--- config.mk ---
export PLATFORM = ihp-sg13g2
export DESIGN_NAME = uart_tx_arbiter
export DESIGN_NICKNAME = d
export VERILOG_FILES = /design/src/rtl/uart_tx_arbiter.sv
export SDC_FILE = /design/constraint.sdc
export NUM_CORES = 1
export LEC_CHECK = 0
export ABC_AREA = 1
export ABC_CLOCK_PERIOD_IN_PS = 1800
export BUFFER_PORTS_ARGS = -buffer_cell sg13g2_buf_2
export CORE_MARGIN = 20
export CORE_UTILIZATION = 50
export DETAILED_ROUTE_END_ITERATION = 8
export PLACE_DENSITY = 0.75
export SETUP_SLACK_MARGIN = 0.1
export SYNTH_ARGS = -nofsm -noshare
export SYNTH_HDL_FRONTEND = slang
export SYNTH_SLANG_ARGS = --single-unit
--- constraint.sdc ---
create_clock -name clk_i -period 1.8 [get_ports clk_i]
set_input_delay 0.09 -clock clk_i [delete_from_list [all_inputs] [get_ports clk_i]]
set_output_delay 0.09 -clock clk_i [all_outputs]
set_load 0.005 [all_outputs]
--- src/rtl/uart_tx_arbiter.sv ---
// Round-robin arbiter sharing one UART transmitter between NUM_REQ byte producers.
// A grant holds off further grants until the frame's done ticks arrive or the watchdog fires.
module uart_tx_arbiter #(
   parameter int NUM_REQ        = 4,
   parameter int DBIT_WIDTH     = 8,
   parameter int DONE_PULSES    = 2,
   parameter int TIMEOUT_CYCLES = 65536
) (
   input  logic                          clk_i,
   input  logic                          rst_i,
   input  logic [NUM_REQ-1:0]            req_valid_i,
   input  logic [NUM_REQ*DBIT_WIDTH-1:0] req_data_i,
   output logic [NUM_REQ-1:0]            req_ready_o,
   output logic                          tx_start_o,
   output logic [DBIT_WIDTH-1:0]         tx_data_o,
   input  logic                          tx_done_tick_i,
   output logic                          busy_o,
   output logic [$clog2(NUM_REQ)-1:0]    gnt_id_o,
   output logic                          frame_done_o,
   output logic                          err_timeout_o
);
   localparam int IDW = $clog2(NUM_REQ);
   localparam int DCW = $clog2(DONE_PULSES + 1);
   localparam int WDW = $clog2(TIMEOUT_CYCLES);
   localparam logic [IDW-1:0] ID_LAST   = IDW'(NUM_REQ - 1);
   localparam logic [DCW-1:0] DONE_LAST = DCW'(DONE_PULSES - 1);
   localparam logic [WDW-1:0] WD_LAST   = WDW'(TIMEOUT_CYCLES - 1);

   typedef enum logic [1:0] {S_IDLE, S_START, S_WAIT} state_t;

   state_t                state_q, state_d;
   logic [IDW-1:0]        ptr_q, ptr_d;
   logic [NUM_REQ-1:0]    req_ready_q, req_ready_d;
   logic                  tx_start_q, tx_start_d;
   logic [DBIT_WIDTH-1:0] tx_data_q, tx_data_d;
   logic                  busy_q, busy_d;
   logic [IDW-1:0]        gnt_id_q, gnt_id_d;
   logic                  frame_done_q, frame_done_d;
   logic                  err_timeout_q, err_timeout_d;
   logic [DCW-1:0]        done_cnt_q, done_cnt_d;
   logic [WDW-1:0]        wd_cnt_q, wd_cnt_d;

   logic [DBIT_WIDTH-1:0] req_bytes [NUM_REQ];
   logic [IDW-1:0]        cand_idx  [NUM_REQ];
   logic                  sel_found;
   logic [IDW-1:0]        sel_idx;

   // cand_idx[k] is the requester k places above the round-robin pointer
   genvar gi;
   generate
      for (gi = 0; gi < NUM_REQ; gi++) begin : g_req
         assign req_bytes[gi] = req_data_i[gi*DBIT_WIDTH +: DBIT_WIDTH];
         assign cand_idx[gi]  = IDW'((int'(ptr_q) + gi) % NUM_REQ);
      end
   endgenerate

   always_comb begin
      sel_found = 1'b0;
      sel_idx   = '0;
      for (int k = 0; k < NUM_REQ; k++) begin
         if (!sel_found && req_valid_i[cand_idx[k]]) begin
            sel_found = 1'b1;
            sel_idx   = cand_idx[k];
         end
      end
   end

   always_comb begin
      state_d       = state_q;
      ptr_d         = ptr_q;
      req_ready_d   = '0;
      tx_start_d    = 1'b0;
      tx_data_d     = tx_data_q;
      gnt_id_d      = gnt_id_q;
      frame_done_d  = 1'b0;
      err_timeout_d = 1'b0;
      done_cnt_d    = done_cnt_q;
      wd_cnt_d      = wd_cnt_q;
      case (state_q)
         S_IDLE: begin
            if (sel_found) begin
               state_d              = S_START;
               tx_start_d           = 1'b1;
               tx_data_d            = req_bytes[sel_idx];
               req_ready_d[sel_idx] = 1'b1;
               gnt_id_d             = sel_idx;
               ptr_d                = (sel_idx == ID_LAST) ? '0 : sel_idx + 1'b1;
            end
         end
         S_START: begin
            state_d    = S_WAIT;
            done_cnt_d = '0;
            wd_cnt_d   = '0;
         end
         S_WAIT: begin
            if (tx_done_tick_i) begin
               done_cnt_d = done_cnt_q + 1'b1;
            end
            // completion is checked first so a final tick on the last watchdog cycle wins
            if (tx_done_tick_i && done_cnt_q == DONE_LAST) begin
               state_d      = S_IDLE;
               frame_done_d = 1'b1;
            end else if (wd_cnt_q == WD_LAST) begin
               state_d       = S_IDLE;
               err_timeout_d = 1'b1;
            end else begin
               wd_cnt_d = wd_cnt_q + 1'b1;
            end
         end
         default: state_d = S_IDLE;
      endcase
      busy_d = (state_d != S_IDLE);
   end

   always_ff @(posedge clk_i) begin
      if (rst_i) begin
         state_q       <= S_IDLE;
         ptr_q         <= '0;
         req_ready_q   <= '0;
         tx_start_q    <= 1'b0;
         tx_data_q     <= '0;
         busy_q        <= 1'b0;
         gnt_id_q      <= '0;
         frame_done_q  <= 1'b0;
         err_timeout_q <= 1'b0;
         done_cnt_q    <= '0;
         wd_cnt_q      <= '0;
      end else begin
         state_q       <= state_d;
         ptr_q         <= ptr_d;
         req_ready_q   <= req_ready_d;
         tx_start_q    <= tx_start_d;
         tx_data_q     <= tx_data_d;
         busy_q        <= busy_d;
         gnt_id_q      <= gnt_id_d;
         frame_done_q  <= frame_done_d;
         err_timeout_q <= err_timeout_d;
         done_cnt_q    <= done_cnt_d;
         wd_cnt_q      <= wd_cnt_d;
      end
   end

   assign req_ready_o   = req_ready_q;
   assign tx_start_o    = tx_start_q;
   assign tx_data_o     = tx_data_q;
   assign busy_o        = busy_q;
   assign gnt_id_o      = gnt_id_q;
   assign frame_done_o  = frame_done_q;
   assign err_timeout_o = err_timeout_q;
endmodule

# After elaboration in Yosys (flattened, before gate mapping)

Index checks and enable logic that the tools add are counted.

Register bits after elaboration: 40
Logic and storage cells: 88

Add/sub/neg operators: 6
Magnitude comparators: 7
Equality and inequality tests: 8
Muxes and demuxes: 34
Bitwise operators: 4
Reduce and logical (&&, ||, !) cells: 18

Operator list:

| cell                    | count |
|---|---|
| $mux W16                | 2 |
| $pmux W16 S2            | 1 |
| $mux W2                 | 9 |
| $add A16 B1 Y16 const B | 1 |
| $bmux W8 S2             | 1 |
| $eq A16 B16 Y1 const B  | 1 |
| $mux W8                 | 2 |
| $lt A2 B3 Y1 const B    | 5 |
| $mux W1                 | 12 |
| $bmux W1 S2             | 4 |
| $add A2 B1 Y2 const B   | 3 |
| $ne A2 B2 Y1 const B    | 3 |
| $pmux W2 S3             | 1 |
| $reduce_or A3 Y1        | 2 |
| $logic_and A1 B1 Y1     | 5 |
| $add A2 B2 Y2 const B   | 2 |
| $eq A2 B1 Y1 const B    | 2 |
| $eq A2 B2 Y1 const B    | 2 |
| $pmux W2 S2             | 1 |
| $reduce_and A2 Y1       | 2 |
| $reduce_bool A2 Y1      | 2 |
| $reduce_or A2 Y1        | 2 |
| $ge A3 B3 Y1 const B    | 1 |
| $logic_not A1 Y1        | 3 |
| 6 further kinds         | 8 |

# Logic depth before layout (Yosys ltp)

Word-level depth: 16
Depth in mapped cells: 16

# Worst setup path before layout

Ideal clock, no wire load.

Path kind: reg2reg
Start point: register wd_cnt_q[1]
End point: register wd_cnt_q[10]
Setup time: 0.130 ns
Arrival time: 1.496 ns
Required time: 1.670 ns
Path slack: 0.173 ns
Cell stages (with the launch flop): 13
Period minus slack after synthesis: 1.627 ns
Cell sequence: dfrbpq_1 > nand2_2 > nor3_2 > nand4_1 > nor3_2 > nand4_1 > nor3_2 > nand3_1 > nand2_2 > nand2_2 > buf_8 > nand2_2 > a21oi_2

Word-level cells in the longest chain between the ends: 4
Elaborated cells between the ends (all ways): 7
Classes of those cells: add/sub: 1; eq/ne: 2; mux: 3; reduce/logical: 1

RTL lines:

| item                   | RTL line | text |
|---|---|---|
| start, declared        | 41       | `logic [WDW-1:0] wd_cnt_q, wd_cnt_d;` |
| start signal, assigned | 139      | `wd_cnt_q <= wd_cnt_d;` |
| $add A16 B1 Y16        | 107      | `wd_cnt_d = wd_cnt_q + 1'b1;` |
| $mux W16               | 103      | `end else if (wd_cnt_q == WD_LAST) begin` |
| $mux W16               | 100      | `if (tx_done_tick_i && done_cnt_q == DONE_LAST) begin` |
| $pmux W16 S2           | 79       | `case (state_q)` |

Several ways; a longest one is shown, not always the timed one. The select of a mux whose other input is x is not followed.
A chain may end at the register's enable or synchronous reset.

# Worst setup path in the final report

Start point: register wd_cnt_q[2]
End point: register err_timeout_q, in the netlist err_timeout_o

Word-level cells in the longest chain between the ends: 2

RTL lines:

| item                 | RTL line | text |
|---|---|---|
| $eq A16 B16 Y1       | 103      |  |
| $mux W1              | 103      |  |
| end signal, assigned | 137      | `err_timeout_q <= err_timeout_d;` |
| end, declared        | 39       | `logic err_timeout_q, err_timeout_d;` |

Every way passes these cells.

==> qor.txt <==
============================================================================
Routed wire length                                                   8560 um
Antenna violations before repair                                           0
Floorplan die area                                               17300 sq um
Top cells by area in the synthesized netlist                    sg13g2_dfrbpq_1 (47%), sg13g2_nor2_1 (6.2%), sg13g2_nor2b_1 (6.1%)
Number of routed nets with antenna violations                              0
Global-route wire length before repair                              13000 um
Kind of launch point of the worst setup path                       flip-flop
Number of max-fanout violations in the final report                        0
Post-synthesis sequential element count                                   40
Starting DRT DRC Count                                                    82
Overflow after GRT                                                         0
Number of instances in the synthesized netlist                           297
Drc violations                                                             0
Final slew viol count                                                      0
Die Width                                                             131 um
Number of buffers on the longest clock path                                2
Metal3 wire len                                                      3850 um
Count of final hold-check violations                                       0
Combinational fraction of design power                                 42.1%
Endpoint required time on the critical path                          1890 ps
Top post-synthesis cells by count                               sg13g2_dfrbpq_1 (40), sg13g2_nor2_1 (36), sg13g2_inv_1 (34), sg13g2_nand2_1 (30), sg13g2_nor2b_1 (28)
Vias per std cell                                                       5.21
Signal arrival time at the worst endpoint                            1770 ps
Critical-path cell list                                         inv_2 > nor3_2 > nand4_1 > nor3_2 > nand4_1 > nor3_2 > nand3_1 > buf_1 > buf_1 > buf_1 > buf_1 > buf_1 > nor3_2
Max Cap Violations                                                         0
Post-synthesis cell type with the largest combined area         sg13g2_dfrbpq_1
Worst slack at placement                                             61.9 ps
Final hold slack                                                     89.9 ps
Ratio of cells with drive above 1 in the final layout                  28.9%
Area share of the largest cell type after synthesis                    46.8%
I/O pins                                                                  57
Count of clock tree sinks                                                 40
Most used standard cell by instance count after synthesis       sg13g2_dfrbpq_1
Maximum number of pins on one net before global-route repair               9
Detail-routed net length per standard cell                           19.8 um
Pre-Repair DR Iteration Count                                              4
Share of the clock period used by the worst path after layout          93.0%
CTS tree                                                                done
Critical Path Fanout Max                                                   3
Well tap count                                                             0
Sum of buffers and inverters on the critical path                          6
Worst clock skew                                                     4.81 ps
Standard cell core area                                           7930 sq um
Cell area power density                                          584 nW/um^2
Tightest Pin Transition                                               263 ps
Sequential fraction of design power                                    46.4%
Critical path class                                                  reg2reg
Height of the die                                                     131 um
Count of antenna diodes in the layout                                      0
Count of vias placed by the detailed router                             2255
Routability congestion estimate from global placement                  0.568
Fraction of the yosys area taken by sequential cells                   46.8%
Detailed placement HPWL                                              6450 um
Critical-path top delay cell                                    sg13g2_dfrbpq_2
Clock network fraction of total power                                  11.4%
Maximum operating frequency                                        0.597 GHz
Warnings, synthesis                                                        1
Internal Power                                                       2.19 mW
Count of unique library cells instantiated by Yosys                       23
Top delay family on crit path                                   simple AND/OR/NAND/NOR gates
Level count of the clock H-tree                                            3
Net count reported at finish                                             474
Static leakage                                                        175 nW
Clock tree root buffer cell                                     sg13g2_buf_4
Switching share of total power                                         32.1%
Final worst-path setup slack                                          126 ps
Most used flip-flop cell after synthesis                        sg13g2_dfrbpq_1
Maximum ir drop on the vdd rail                                      6650 uV
Fin Setup TNS                                                           0 ps
Area growth from synthesis to layout                                   32.0%
Critical path capture point type                                   flip-flop
HP Class                                                              in2reg
Count of filler cells inserted in the layout                             416
Final non-filler cell area                                        5520 sq um
Final setup viols                                                          0
Worst-case headroom to the max-slew limit                              89.5%
Setup repair after global routing missed its margin                      yes
Via count of the first global-routing pass                              2172
Mean Syn Cell Area                                                14.1 sq um
Tmin final                                                           1670 ps
Delay contributed by the slowest stage of the critical path           200 ps
Wire length on Metal2                                                4450 um
Placement Cell Area                                               5050 sq um
Clock network latency to the later pin of the worst-skew pair         220 ps
Psw                                                                  1.04 mW
Clk slew on worst S/H paths                                            40 ps
Global-route total usage across every layer                            6.75%
Result of the run                                               complete, no violations
# rows                                                                    23
Most frequent CP cell                                           sg13g2_buf_1
Wire length on Metal4                                                 254 um
Port Buffers                                                              56
Netlist area before placement                                     4180 sq um
Starting density of the core                                           52.8%
Number of buffers created by CTS                                           9
============================================================================
registers in the layout, summed over array words and instances, names as in the netlist:
register and cells:
req_ready_o 4, wd_cnt_q 16, busy_o 1, gnt_id_o 2, frame_done_o 1, err_timeout_o 1, tx_data_o 8, done_cnt_q 2
state_q 2, ptr_q 2, tx_start_o 1
through the flow:
step	util (%)	total power, mW	cells
after floorplan	-	2.25	336
after global placement	63.7	2.61	401
after detailed placement	63.7	2.63	401
after CTS	66.5	3.01	422
after global routing	69.7	3.44	433
final	69.7	3.22	433
metal layers:
layer | share of wire, % | up-vias | track usage, %
Metal3 | 45 | 50 | 11.1
Metal1 | - | 1239 | -
Metal2 | 52 | 966 | 16.6
Metal5 | 0 | - | 0
Metal4 | 3.0 | 0 | 0
tightest hold or removal path: cells and delay by family:
family                 cells  cell delay, ps
AO/OA/AOI/OAI              1              60
buffers and inverters      1              60
AND/OR/NAND/NOR            1              60
final cells by class:
class	instances	area [sq um]	share of cell area, %
multi-input cells	212	2060	37.3
flip-flops and latches	40	1970	35.6
tie cells	40	290	5.26
inverters	34	194	3.52
repair buffers	98	880	15.9
clock buffers	9	131	2.37
logic make-up (layout without fill, tap and decap cells):
kind of cell	Yosys count	count (layout)	synth area share [%]
and+or+nand+nor	161	161	33.7
xor gates and xnor gates	1	1	0.347
DFF	40	40	46.8
buffers and inverters	44	141	6.59
AOI/OAI and AO/OA	50	50	12.4
other	1	40	0.173
power by group through the flow:
stage	logic [mW]	clock network [mW]	registers, mW
6_report	1.36	0.369	1.50
3_5_place_dp	1.12	0	1.51
4_1_cts	1.13	0.382	1.50
2_1_floorplan	0.747	0	1.50
3_3_place_gp	1.10	0	1.51
5_1_grt	1.52	0.414	1.51
repair_timing:
item | CTS | global route
hold buffers | 0 | 0
endpoints found under the setup margin | 13 | 30
pin swaps | 4 | 16
gates resized for setup | 0 | 35
setup buffers | 12 | 11
path summary, 6_finish.rpt:
path,startpoint,to,slack [ps],cells past startpoint
setup reg to reg,wd_cnt_q[2],err_timeout_o,130,13
hold reg to reg,done_cnt_q[0],done_cnt_q[0],300,2
hold / removal,tx_done_tick_i,done_cnt_q[0],90,3
setup / recovery,wd_cnt_q[2],err_timeout_o,130,13
cell usage in the layout, fill, tap and decap left out, drive strengths merged, types with 2 or more instances in the layout:
cell type / n
buf: 107
nand2: 43
tiehi: 40
dfrbpq: 40
nor2: 36
inv: 34
a21oi: 32
nor2b: 28
nand3: 18
nor3: 18
o21ai: 15
nor4: 6
nand2b: 5
and2: 3
a221oi: 3
nand4: 2
nand3b: 2
Power figures use the tool's default switching activity.
